<file path="config.mk">
export PLATFORM = asap7
export DESIGN_NAME = jtag_scan_master
export DESIGN_NICKNAME = d
export VERILOG_FILES = /design/src/rtl/rvlab_jtag_pkg.sv /design/src/rtl/jtag_tck_gen.sv /design/src/rtl/jtag_scan_master.sv
export SDC_FILE = /design/constraint.sdc
export NUM_CORES = 1
export LEC_CHECK = 0
export BUFFER_PORTS_ARGS = -buffer_cell BUFx3_ASAP7_75t_R
export CAP_MARGIN = 10
export CORE_AREA = 1 1 14.2 14.4
export CORNER = BC
export DETAILED_ROUTE_END_ITERATION = 16
export DIE_AREA = 0 0 15.2 15.4
export PLACE_DENSITY = 0.82
export SETUP_SLACK_MARGIN = 30.0
export SLEW_MARGIN = 20
export SYNTH_ARGS = -nofsm -noshare
export SYNTH_HDL_FRONTEND = slang
export SYNTH_SLANG_ARGS = --single-unit
</file>
<file path="constraint.sdc">
# times in ps, capacitances in fF
create_clock -name clk_i -period 817 [get_ports clk_i]
set_clock_uncertainty 20 [all_clocks]
set_input_delay 122.55 -clock clk_i [delete_from_list [all_inputs] [get_ports clk_i]]
set_output_delay 122.55 -clock clk_i [all_outputs]
set_load 1 [all_outputs]
</file>
<file path="src/rtl/rvlab_jtag_pkg.sv">
// Shared types and constants for the RV lab JTAG scan engine and its users.
package rvlab_jtag_pkg;

  typedef enum logic [2:0] {
    ST_RESET_SEQ,
    ST_IDLE,
    ST_SELECT,
    ST_CAPTURE,
    ST_SHIFT_ENTER,
    ST_SHIFT,
    ST_UPDATE,
    ST_RETURN
  } jtag_scan_state_e;

  localparam int JTAG_DMI_LEN = 41;
  localparam int JTAG_IR_LEN  = 5;

  localparam logic [JTAG_IR_LEN-1:0] JTAG_IR_IDCODE = 5'h01;
  localparam logic [JTAG_IR_LEN-1:0] JTAG_IR_DTMCS  = 5'h10;
  localparam logic [JTAG_IR_LEN-1:0] JTAG_IR_DMI    = 5'h11;

  // TCK periods spent in Test-Logic-Reset before the final TMS=0 period.
  localparam int JTAG_TLR_PERIODS = 5;

endpackage

</file>
<file path="src/rtl/jtag_tck_gen.sv">
// TCK divider: free-runs while enabled, restarting its phase one cycle after enable rises.
module jtag_tck_gen #(
  parameter int CLK_DIV = 4
) (
  input  logic clk,
  input  logic rst,
  input  logic en,
  output logic tck,
  output logic rise_stb,
  output logic fall_stb
);

  localparam int CW = (CLK_DIV > 2) ? $clog2(CLK_DIV) : 1;

  logic [CW-1:0] cnt;
  logic          en_d;
  logic          run;
  logic          wrap;

  // The delayed enable gives one alignment cycle before the first half-period.
  assign run      = en && en_d;
  assign wrap     = run && (cnt == CW'(CLK_DIV - 1));
  assign rise_stb = wrap && !tck;
  assign fall_stb = wrap && tck;

  // Half-period counter and TCK level.
  always_ff @(posedge clk or posedge rst) begin
    if (rst) begin
      cnt  <= '0;
      tck  <= 1'b0;
      en_d <= 1'b0;
    end else begin
      en_d <= en;
      if (!run) begin
        cnt <= '0;
        tck <= 1'b0;
      end else if (wrap) begin
        cnt <= '0;
        tck <= ~tck;
      end else begin
        cnt <= cnt + CW'(1'b1);
      end
    end
  end

endmodule

</file>
<file path="src/rtl/jtag_scan_master.sv">
// Word-level IR/DR scan requests in, IEEE 1149.1 TAP pin sequences out.
module jtag_scan_master
  import rvlab_jtag_pkg::*;
#(
  parameter int CLK_DIV = 4,
  parameter int DR_MAX  = JTAG_DMI_LEN,
  parameter int LEN_W   = 6
) (
  input  logic              clk_i,
  input  logic              rst_i,
  input  logic              req_valid_i,
  output logic              req_ready_o,
  input  logic              req_is_ir_i,
  input  logic [LEN_W-1:0]  req_len_i,
  input  logic [DR_MAX-1:0] req_data_i,
  output logic              rsp_valid_o,
  input  logic              rsp_ready_i,
  output logic [DR_MAX-1:0] rsp_data_o,
  output logic              jtag_tck_o,
  output logic              jtag_tms_o,
  output logic              jtag_tdi_o,
  output logic              jtag_trst_no,
  input  logic              jtag_tdo_i
);

  jtag_scan_state_e  state, next_state;
  logic              tck, rise_stb, fall_stb;
  logic              is_ir, sel_second, ret_end;
  logic [LEN_W-1:0]  len, cnt;
  logic [DR_MAX-1:0] data, cap;
  logic              tms, tdi, trst_n, rsp_valid;
  logic              accept, last_bit;

  function automatic logic [LEN_W-1:0] clamp_len(input logic [LEN_W-1:0] raw);
    if (raw == '0) return LEN_W'(1'b1);
    else if (raw > LEN_W'(DR_MAX)) return LEN_W'(DR_MAX);
    else return raw;
  endfunction

  jtag_tck_gen #(.CLK_DIV(CLK_DIV)) u_tck_gen (
    .clk      (clk_i),
    .rst      (rst_i),
    .en       (state != ST_IDLE),
    .tck      (tck),
    .rise_stb (rise_stb),
    .fall_stb (fall_stb)
  );

  assign req_ready_o  = (state == ST_IDLE) && !rsp_valid;
  assign accept       = req_valid_i && req_ready_o;
  assign last_bit     = (cnt == len - LEN_W'(1'b1));
  assign rsp_valid_o  = rsp_valid;
  assign rsp_data_o   = cap;
  assign jtag_tck_o   = tck;
  assign jtag_tms_o   = tms;
  assign jtag_tdi_o   = tdi;
  assign jtag_trst_no = trst_n;

  // State register.
  always_ff @(posedge clk_i or posedge rst_i) begin
    if (rst_i) state <= ST_RESET_SEQ;
    else       state <= next_state;
  end

  // Next state: every TAP period ends on a TCK falling edge.
  always_comb begin
    next_state = state;
    case (state)
      ST_RESET_SEQ:   if (fall_stb && cnt == LEN_W'(JTAG_TLR_PERIODS)) next_state = ST_IDLE;
                      else next_state = state;
      ST_IDLE:        if (accept) next_state = ST_SELECT;
                      else next_state = state;
      ST_SELECT:      if (fall_stb && (!is_ir || sel_second)) next_state = ST_CAPTURE;
                      else next_state = state;
      ST_CAPTURE:     if (fall_stb) next_state = ST_SHIFT_ENTER;
                      else next_state = state;
      ST_SHIFT_ENTER: if (fall_stb) next_state = ST_SHIFT;
                      else next_state = state;
      ST_SHIFT:       if (fall_stb && last_bit) next_state = ST_UPDATE;
                      else next_state = state;
      ST_UPDATE:      if (fall_stb) next_state = ST_RETURN;
                      else next_state = state;
      ST_RETURN:      if (ret_end) next_state = ST_IDLE;
                      else next_state = state;
      default:        next_state = ST_RESET_SEQ;
    endcase
  end

  // Pin drivers, request latch, capture register and response flag.
  // TMS/TDI are set on the falling edge that starts the period they belong to.
  always_ff @(posedge clk_i or posedge rst_i) begin
    if (rst_i) begin
      tms        <= 1'b1;
      tdi        <= 1'b0;
      trst_n     <= 1'b0;
      rsp_valid  <= 1'b0;
      cap        <= '0;
      data       <= '0;
      len        <= '0;
      cnt        <= '0;
      is_ir      <= 1'b0;
      sel_second <= 1'b0;
      ret_end    <= 1'b0;
    end else begin
      trst_n <= 1'b1;
      if (rsp_valid && rsp_ready_i) rsp_valid <= 1'b0;
      if (rise_stb && state == ST_SHIFT) cap[cnt] <= jtag_tdo_i;
      case (state)
        ST_RESET_SEQ: begin
          if (fall_stb) begin
            cnt <= cnt + LEN_W'(1'b1);
            if (cnt == LEN_W'(JTAG_TLR_PERIODS - 1)) tms <= 1'b0;
          end
        end
        ST_IDLE: begin
          if (accept) begin
            is_ir      <= req_is_ir_i;
            len        <= clamp_len(req_len_i);
            data       <= req_data_i;
            cap        <= '0;
            cnt        <= '0;
            sel_second <= 1'b0;
            tms        <= 1'b1;
          end
        end
        ST_SELECT: begin
          if (fall_stb) begin
            if (is_ir && !sel_second) sel_second <= 1'b1;
            else tms <= 1'b0;
          end
        end
        ST_SHIFT_ENTER: begin
          if (fall_stb) begin
            tdi <= data[0];
            tms <= (len == LEN_W'(1'b1));
          end
        end
        ST_SHIFT: begin
          if (fall_stb) begin
            if (last_bit) begin
              tdi <= 1'b0;
              tms <= 1'b1;
            end else begin
              cnt <= cnt + LEN_W'(1'b1);
              tdi <= data[cnt + LEN_W'(1'b1)];
              tms <= (cnt + LEN_W'(2'd2) == len);
            end
          end
        end
        ST_UPDATE: begin
          if (fall_stb) tms <= 1'b0;
        end
        ST_RETURN: begin
          if (fall_stb) begin
            ret_end <= 1'b1;
          end else if (ret_end) begin
            ret_end   <= 1'b0;
            rsp_valid <= 1'b1;
          end
        end
        default: ;
      endcase
    end
  end

endmodule

</file>
==> impl_metrics.yaml, run 1 <==
min_path:
  min_path_cells: 2
  hold_end: "rsp_data_o[34]"
  worstHoldStart: "rsp_data_o[34]"
  hp-class: "reg -> reg"
global_route:
  grt_max_degree: 64
  grt_pass1_vias: 6081
  grt_pass1_wl_um: 2947
  grtUsageTotal_pct: 9.486
  grt_overflow_total: 0
placement:
  place_congestion: 0.5702
  hpwl_um: 1266
  io_buffers: 99
setup_path:
  worst_r2r_path_depth: 6
  cp_max_fo: 41
  crit_chain: "INVx1, OR3x1, OA21x2, OR5x1, NOR3x1, XNOR2x2"
  worstReg2RegEnd: "state[2]"
  r2r-start: "cnt[1]"
  reg2reg_slack_ps: 391
  slowest_delay_ps: 136
  worst_ep_arrival_time_ps: 443
  startpoint_type: "register"
  critical_path_class: "reg -> reg"
  critPathSlowestCell: "DFFASRHQNx1"
  end_kind: "register"
  required_ps: 834
  crit_buf_inv: 1
  crit_family: "flip-flops"
yosys:
  synthDominantCellAreaShare_pct: 43.96
  ys_top_cells_by_area: "DFFASRHQNx1 44%, OA21x2 6.4%, AND3x1 5.2%, OR3x1 5.1%, OAI21x1 5.0%"
  synth_area_um2: 93.14
  synth_comb_area_leader: "simple AND/OR/NAND/NOR gates"
  synthSimpleGateAreaFrac_pct: 24.97
  synth_top_cell_by_area: "DFFASRHQNx1"
  synthFlopType: "DFFASRHQNx1"
  ys_seq_area_share_pct: 43.96
  synth-seq-cells: 108
  synth_compound_area_share_pct: 20.54
  synth_xor_area_share_pct: 1.722
  synthArstFlopShare_pct: 100.0
  synth.avg_cell_area_um2: 0.1388
  synthDistinctLibCells: 44
  syn_inst: 671
  synth_warnings: 1
  synth_fa_ha_area_share_pct: 0
drt:
  drtIter0Drc: 280
  dr_wl_m3_um: 882
  drc: 0
  wirelength_um: 1783
  vias: 6625
  wl_per_cell_um: 1.891
  dr.pass1.iters: 4
  m2Wirelength_um: 648
  top_layer: "M5"
  ant_nets: 0
  vias_per_cell: 7.025
  dr_wl_m4_um: 188
power_and_ir_drop:
  irDropWorstVdd_mv: 1.208
  power_leakage_nw: 57.98
  power_density_mw_per_mm2: 2630
  total_power_uw: 281.9
timing:
  clock.fmax_mhz: 2347
  drv_slew: 0
  relSlewSlack_pct: 28.38
  tns_ps: 0
  tightest_slew_ps: 229.2
  rsz0062_at_grt: "no"
  period_share_pct: 52.15
  report.final.setup_viol: 0
  final_hold_viol_count: 0
  finalCriticalPeriod_ps: 426.1
clock_network:
  cts_tree: "done"
  postCtsHoldBufs: 0
  clock_path_buffers: 2
  post-cts-setup-buffers: 0
  cts_root_buf: "BUFx4"
  clock_sinks: 108
  cts_buffers: 9
  clk_latency_ps: 52
  cts_max_level: 3
  ctsResizeCount: 0
  path_clk_slew_ps: 24
floorplanning:
  die_area_um2: 234.1
  fp.coreArea_um2: 173.6
  fp.dieH_um: 15.40
  top_level_ports: 100
  start_util_pct: 53.65
  rows: 49
  die_w_um: 15.20
finish:
  mostFrequentLayoutCell: "TIEHIx1"
  final_layout_size_suffix_gt1_share_pct: 31.36
  fin_nets: 893
  final_cell_mix: "109 x TIEHIx1, 108 x DFFASRHQNx1, 101 x BUFx3"
  syn_to_final_growth_pct: 15.08
  n_antenna_cell: 0
  fillers: 946
job:
  cap_viol_max_count: 0
outcome:
  outcome: "finished clean"
[worst max path at each step]
stage                       from         end  slack [ps]  depth (start not counted)
after global routing      cnt[1]    state[2]         377                          6
after global placement    cnt[1]    state[2]         405                          6
after detailed placement  cnt[1]    state[2]         401                          6
final                     cnt[1]    state[2]         391                          6
after CTS                 cnt[1]    state[2]         394                          6
after floorplan            rst_i  jtag_tms_o         393                          1
[kinds of logic (layout without fill, tap and decap cells)]
group / Yosys count / count (layout)
other cells: 1 / 109
compound gates: 167 / 167
xor+xnor: 10 / 10
buf+inv: 135 / 201
simple gates: 250 / 250
flops: 108 / 108
[layer usage]
layer  track usage, %  vias up
M7                  0        -
M6                  0        0
M5              3.262        0
M4              2.664       63
M3              18.41      449
M2              22.45     3605
M1                  -     2508
[area by class of cell]
type                       count  area (um2)  share of cell area, %
timing repair buffer         101       8.835                  8.244
tie                          109       4.768                  4.448
tap                           98       2.858                  2.666
inverter                      84       3.762                  3.510
sequential                   108       40.94                  38.20
clock inverter                 5      0.6853                 0.6394
clock buffer                  11       1.327                  1.238
multi-input combinational    427       44.00                  41.06
[stage by stage]
stage	instance area [um2]	hold slack [ps]	std cells	utilization [%]	setup slack, ps
after CTS	107.2	27.55	943	61.74	393.6
after floorplan	97.86	24.44	779	-	392.5
after global placement	105.2	27.06	927	60.58	405.1
after global routing	107.2	28.74	943	61.74	377.1
after detailed placement	105.2	25.83	927	60.58	401.5
final	107.2	28.21	943	61.74	390.9
[tightest hold or removal path, stage by stage (launching register included)]
cell,delay (ps)
DFFASRHQNx1,45
OAI21x1,6
AND3x1,11
[flip-flops by register name, indices dropped and copies added (netlist names)]
name	cells
rsp_valid_o	1
len	6
u_tck_gen.tck	1
jtag_tdi_o	1
is_ir	1
cnt	6
jtag_trst_no	1
ret_end	1
u_tck_gen.cnt	2
state	3
jtag_tms_o	1
data	41
u_tck_gen.en_d	1
rsp_data_o	41
sel_second	1
[cells in the mapped netlist, types with 2 or more instances]
| master | count |
|---|---|
| BUFx6f | 2 |
| OAI21x1 | 40 |
| OR3x1 | 54 |
| AND2x2 | 11 |
| AO32x1 | 4 |
| AND3x2 | 4 |
| XOR2x2 | 4 |
| OAI22x1 | 3 |
| OA31x2 | 5 |
| NOR2x1 | 9 |
| OR4x1 | 11 |
| OA211x2 | 14 |
| AND4x2 | 2 |
| OA21x2 | 58 |
| BUFx2 | 37 |
| AO31x2 | 2 |
| AOI21x1 | 6 |
| AND4x1 | 7 |
| NAND2x1 | 49 |
| XNOR2x2 | 6 |
| DFFASRHQNx1 | 108 |
| OR2x2 | 26 |
| NOR3x1 | 2 |
| BUFx3 | 4 |
| NAND3x1 | 3 |
| AOI211x1 | 3 |
| BUFx4f | 6 |
| AO221x1 | 4 |
| AND3x1 | 55 |
| OR4x2 | 2 |
| INVx1 | 82 |
| AO21x1 | 24 |
| OR3x4 | 8 |
| AO22x1 | 3 |
| OR5x1 | 4 |
[power breakdown]
part / switching [mW] / internal, mW
sequential: 0.00355 / 0.132
combinational: 0.0156 / 0.0148
clock: 0.0711 / 0.0450
total: 0.0903 / 0.192
(Power assumes the default switching activity.)
==> inputs of run 2 (changes only) <==
--- a/config.mk
+++ b/config.mk
@@ -7,11 +7,11 @@
 export LEC_CHECK = 0
 export BUFFER_PORTS_ARGS = -buffer_cell BUFx3_ASAP7_75t_R
 export CAP_MARGIN = 10
-export CORE_AREA = 1 1 14.2 14.4
+export CORE_AREA = 1 1 14.4 14.6
 export CORNER = BC
 export DETAILED_ROUTE_END_ITERATION = 16
-export DIE_AREA = 0 0 15.2 15.4
-export PLACE_DENSITY = 0.82
+export DIE_AREA = 0 0 15.4 15.6
+export PLACE_DENSITY = 0.83
 export SETUP_SLACK_MARGIN = 30.0
 export SLEW_MARGIN = 20
 export SYNTH_ARGS = -nofsm -noshare
==> constraint.sdc (replaced) <==
# times in ps, capacitances in fF
create_clock -name clk_i -period 385 [get_ports clk_i]
set_clock_uncertainty 20 [all_clocks]
set_input_delay 57.75 -clock clk_i [delete_from_list [all_inputs] [get_ports clk_i]]
set_output_delay 57.75 -clock clk_i [all_outputs]
set_load 1 [all_outputs]
==> impl_metrics.yaml, run 2 (same netlist as run 1, synthesis figures left out) <==
finish:
  fillers: 934
  finalNonFillerCells: 989
  syn_to_final_growth_pct: 18.75
  mostFrequentLayoutCell: "TIEHIx1"
  final_layout_size_suffix_gt1_share_pct: 34.76
  n_antenna_cell: 0
  post-route-util_pct: 61.43
  fin_nets: 937
  final_cell_mix: "109 x TIEHIx1, 108 x DFFASRHQNx1, 108 x BUFx3"
outcome:
  outcome: "finished clean"
timing:
  holdWs_ps: 5.761
  tightest_slew_ps: 155.9
  finalCriticalPeriod_ps: 314.1
  final_hold_viol_count: 0
  tns_ps: 0
  drv_slew: 0
  rsz0062_at_grt: "no"
  period_share_pct: 81.59
  clock.fmax_mhz: 3184
  finalWorstSetupSlack_ps: 70.89
  report.final.setup_viol: 0
  relSlewSlack_pct: 51.27
drt:
  m2Wirelength_um: 684
  drc: 0
  wirelength_um: 1889
  vias_per_cell: 7.025
  wl_per_cell_um: 1.910
  dr.pass1.iters: 4
  ant_nets: 0
  drtIter0Drc: 248
  dr_wl_m3_um: 968
  dr_wl_m4_um: 177
  vias: 6948
clock_network:
  cts_root_buf: "BUFx4"
  clk_latency_ps: 52
  cts_buffers: 9
  cts_tree: "done"
  path_clk_slew_ps: 26
  clock_sinks: 108
  post-cts-setup-buffers: 0
  clock_path_buffers: 2
  ctsResizeCount: 0
  cts_max_level: 3
placement:
  hpwl_um: 1343
  placed_cells: 940
  io_buffers: 99
  dp_slack_ps: 77.50
  place_congestion: 0.5861
setup_path:
  startpoint_type: "register"
  critical_path_class: "reg -> reg"
  slowest_delay_ps: 75
  required_ps: 413
  crit_family: "simple AND/OR/NAND/NOR gates"
  critPathSlowestCell: "DFFASRHQNx1"
  cp_max_fo: 16
  crit_chain: "INVx1, OA31x2, AND4x2, INVx2, OR4x2, OR3x4, AND3x1"
  worst_ep_arrival_time_ps: 343
  crit_buf_inv: 2
  end_kind: "register"
global_route:
  grt_max_degree: 43
  grt_overflow_total: 0
  grtUsageTotal_pct: 9.707
  grt_pass1_wl_um: 3096
  grt_pass1_vias: 6309
floorplanning:
  start_util_pct: 51.72
  rows: 50
  die_w_um: 15.40
  top_level_ports: 100
  fp.dieH_um: 15.60
  fp.coreArea_um2: 180.1
  die_area_um2: 240.2
power_and_ir_drop:
  power_density_mw_per_mm2: 5284
  power_leakage_nw: 61.07
  irDropWorstVdd_mv: 2.006
min_path:
  hp-class: "in -> reg"
job:
  cap_viol_max_count: 0
==> run 2: per-layer routing <==
metal / vias up / track usage, % / share of wire (%)
M2: 3831 / 22.03 / 36
M3: 460 / 20.11 / 51
M6: 0 / 0 / 0.21
M5: 2 / 2.391 / 2.8
M7: - / 0 / 0
M1: 2596 / - / -
M4: 59 / 2.818 / 9.4
==> run 2: path summary, 6_finish.rpt <==
kind	depth (start not counted)	start	to	slack, ps
worst max-delay path	7	state[1]	rsp_data_o[20]	71
worst min-delay path	3	req_data_i[31]	data[31]	6
worst max register to register	7	state[1]	rsp_data_o[20]	71
worst min register to register	2	ret_end	ret_end	27
max in group asynchronous	3	rst_i	u_tck_gen.en_d	262
min in group asynchronous	2	rst_i	rsp_data_o[24]	8
==> run 2: cell type report <==
| class | count | area [um2] | share of cell area (%) |
|---|---|---|---|
| timing repair buffer | 145 | 12.44 | 11.24 |
| sequential | 108 | 40.94 | 37.02 |
| clock inverter | 6 | 0.7873 | 0.7118 |
| tap | 100 | 2.916 | 2.636 |
| inverter | 84 | 3.762 | 3.401 |
| multi-input combinational | 427 | 44.00 | 39.78 |
| clock buffer | 10 | 0.9914 | 0.8964 |
| tie | 109 | 4.768 | 4.311 |
==> run 2: worst min-delay path, cell delays in order <==
cell and delay, ps:
BUFx3 10, OR2x2 15, OA21x2 11
==> run 2: where the power goes <==
group          leakage (nW)  internal (mW)  switching [mW]
clock                  1.17         0.0720           0.152
combinational          48.2         0.0377          0.0358
sequential             11.7          0.279         0.00736
==> run 2: timing repair <==
action / CTS / global route
hold buffers: 33 / 0
endpoints found under the hold margin: 33 / 0
endpoints found under the setup margin: 0 / 0
==> run 2: through the flow <==
stage | area (um2) | power, mW
6_report | 110.6 | 0.5844
5_1_grt | 110.6 | 0.6015
4_1_cts | 110.6 | 0.5842
3_5_place_dp | 106.4 | 0.3609
3_3_place_gp | 106.4 | 0.3603
2_1_floorplan | 97.88 | 0.3394
==> inputs of run 3 (changes only) <==
--- a/config.mk
+++ b/config.mk
@@ -7,11 +7,11 @@
 export LEC_CHECK = 0
 export BUFFER_PORTS_ARGS = -buffer_cell BUFx3_ASAP7_75t_R
 export CAP_MARGIN = 10
-export CORE_AREA = 1 1 14.4 14.6
+export CORE_AREA = 1 1 14.2 14.4
 export CORNER = BC
 export DETAILED_ROUTE_END_ITERATION = 16
-export DIE_AREA = 0 0 15.4 15.6
-export PLACE_DENSITY = 0.83
+export DIE_AREA = 0 0 15.2 15.4
+export PLACE_DENSITY = 0.82
 export SETUP_SLACK_MARGIN = 30.0
 export SLEW_MARGIN = 20
 export SYNTH_ARGS = -nofsm -noshare
==> constraint.sdc (replaced) <==
# times in ps, capacitances in fF
create_clock -name clk_i -period 300 [get_ports clk_i]
set_clock_uncertainty 20 [all_clocks]
set_input_delay 45 -clock clk_i [delete_from_list [all_inputs] [get_ports clk_i]]
set_output_delay 45 -clock clk_i [all_outputs]
set_load 1 [all_outputs]
==> impl_metrics.yaml, run 3 (same netlist as run 1, synthesis figures left out) <==
floorplanning:
  die_w_um: 15.20
  top_level_ports: 100
  rows: 49
  die_area_um2: 234.1
  fp.dieH_um: 15.40
  fp.coreArea_um2: 173.6
  start_util_pct: 53.65
setup_path:
  startpoint_type: "register"
  worst_ep_arrival_time_ps: 304
  r2r-start: "state[0]"
  cp_max_fo: 40
  crit_chain: "INVx1, BUFx3, AND3x1, INVx1, OR3x2, BUFx6f, OA211x2"
  end_kind: "register"
  path_common_cell: "INVx1"
  required_ps: 327
  critical_path_class: "reg -> reg"
  slowest_delay_ps: 50
  worst_r2r_path_depth: 7
  critPathSlowestCell: "DFFASRHQNx1"
  worstReg2RegEnd: "rsp_data_o[39]"
  reg2reg_slack_ps: 23
finish:
  final_cell_mix: "125 x BUFx3, 109 x TIEHIx1, 108 x DFFASRHQNx1"
  mostFrequentLayoutCell: "BUFx3"
  n_antenna_cell: 0
  fin_nets: 1010
  finalNonFillerCells: 1060
  syn_to_final_growth_pct: 25.23
  final_layout_size_suffix_gt1_share_pct: 40.02
  fillers: 878
global_route:
  grt_pass1_vias: 6688
  use_m3_pct: 21.16
  grt_overflow_total: 0
  grt_pass1_wl_um: 3193
  grt_max_degree: 56
  grtUsagem2_pct: 23.52
  grtUsageTotal_pct: 10.23
  top_usage_layer: "M2"
  gr-usage-m4_pct: 2.681
drt:
  dr.pass1.iters: 4
  wirelength_um: 1938
  drtIter0Drc: 272
  vias: 7183
  ant_nets: 0
  drc: 0
  wl_per_cell_um: 1.828
  vias_per_cell: 6.776
timing:
  finalCriticalPeriod_ps: 276.6
  tightest_slew_ps: 111.9
  drv_slew: 0
  rsz0062_at_grt: "no"
  report.final.setup_viol: 0
  final_hold_viol_count: 0
  relSlewSlack_pct: 65.04
  tns_ps: 0
  finalWorstSetupSlack_ps: 23.39
  period_share_pct: 92.20
  clock.fmax_mhz: 3615
clock_network:
  cts_tree: "done"
  path_clk_slew_ps: 23
  cts_max_level: 3
  cts_root_buf: "BUFx4"
  clock_sinks: 108
  clk_latency_ps: 51
  clock_path_buffers: 2
  cts_buffers: 9
placement:
  dp_slack_ps: 18.52
  io_buffers: 99
  hpwl_um: 1337
  place_congestion: 0.5763
  placed_cells: 951
job:
  cap_viol_max_count: 0
min_path:
  hold_end: "sel_second"
  hp-class: "in -> reg"
  worstHoldStart: "req_valid_i"
  min_path_cells: 3
power_and_ir_drop:
  power_density_mw_per_mm2: 6609
  power_leakage_nw: 67.16
  irDropWorstVdd_mv: 2.728
outcome:
  outcome: "finished clean"
-- run 3: cell count changes in the layout (fill, tap and decap cells not counted), sizes merged --
cell / before / now
BUF: 155 / 230
INV: 89 / 87
-- run 3: what timing repair did --
action                                  in CTS  in global routing
setup buffers                                7                  2
endpoints found under the setup margin      46                 24
resized for setup                            0                  5
pin swaps                                    1                  2
hold buffers                                84                  0
hold endpoints to repair                    71                  0
-- run 3: power breakdown --
part / internal (mW) / switching [mW] / leakage (nW) / total [mW]
clock: 0.106 / 0.188 / 1.24 / 0.294
combinational: 0.0594 / 0.0499 / 54.2 / 0.109
sequential: 0.358 / 0.00941 / 11.7 / 0.368
total: 0.524 / 0.247 / 67.2 / 0.771
-- run 3: area by class of cell --
| class | instances | area (um2) | share of cell area (%) |
|---|---|---|---|
| inverters | 84 | 3.776 | 3.238 |
| clock inverters | 4 | 0.6124 | 0.5250 |
| flip-flops and latches | 108 | 40.94 | 35.10 |
| repair buffers | 218 | 18.37 | 15.75 |
| tie cells | 109 | 4.768 | 4.088 |
| multi-input cells | 427 | 44.08 | 37.79 |
| well taps | 98 | 2.858 | 2.450 |
| clock buffers | 12 | 1.239 | 1.063 |
-- run 3: how the worst max path moves through the flow --
stage / startpoint / to / slack, ps / cells after the start
after floorplan: state[2] / rsp_data_o[23] / 41 / 10
after global placement: state[1] / rsp_data_o[23] / 22 / 7
after detailed placement: state[1] / rsp_data_o[23] / 19 / 7
after CTS: cnt[1] / jtag_tdi_o / 33 / 8
after global routing: state[0] / rsp_data_o[30] / 30 / 8
final: state[0] / rsp_data_o[39] / 23 / 7
-- run 3: layer usage --
metal | wire length, um | vias up
M7 | 0 | -
M6 | 0 | 0
M5 | 55 | 0
M4 | 194 | 61
M3 | 1009 | 478
M2 | 678 | 3902
M1 | - | 2742
-- run 3: stage by stage --
| stage | cell area, um2 | total power [mW] | hold slack, ps | util [%] |
|---|---|---|---|---|
| floorplan | 97.88 | 0.4356 | 24.44 | - |
| global placement | 107.6 | 0.4622 | 26.71 | 61.96 |
| detailed placement | 107.6 | 0.4627 | 27.26 | 61.96 |
| CTS | 116.3 | 0.7702 | 4.856 | 66.97 |
| global route | 116.6 | 0.7913 | 4.145 | 67.19 |
| finish | 116.6 | 0.7709 | 5.693 | 67.19 |
-- run 3: critical path, delay by kind of cell, from the launching register on --
kind / cells / cell delay, ps
flops: 1 / 50
buf+inv: 4 / 66
compound gates: 1 / 48
simple gates: 2 / 64
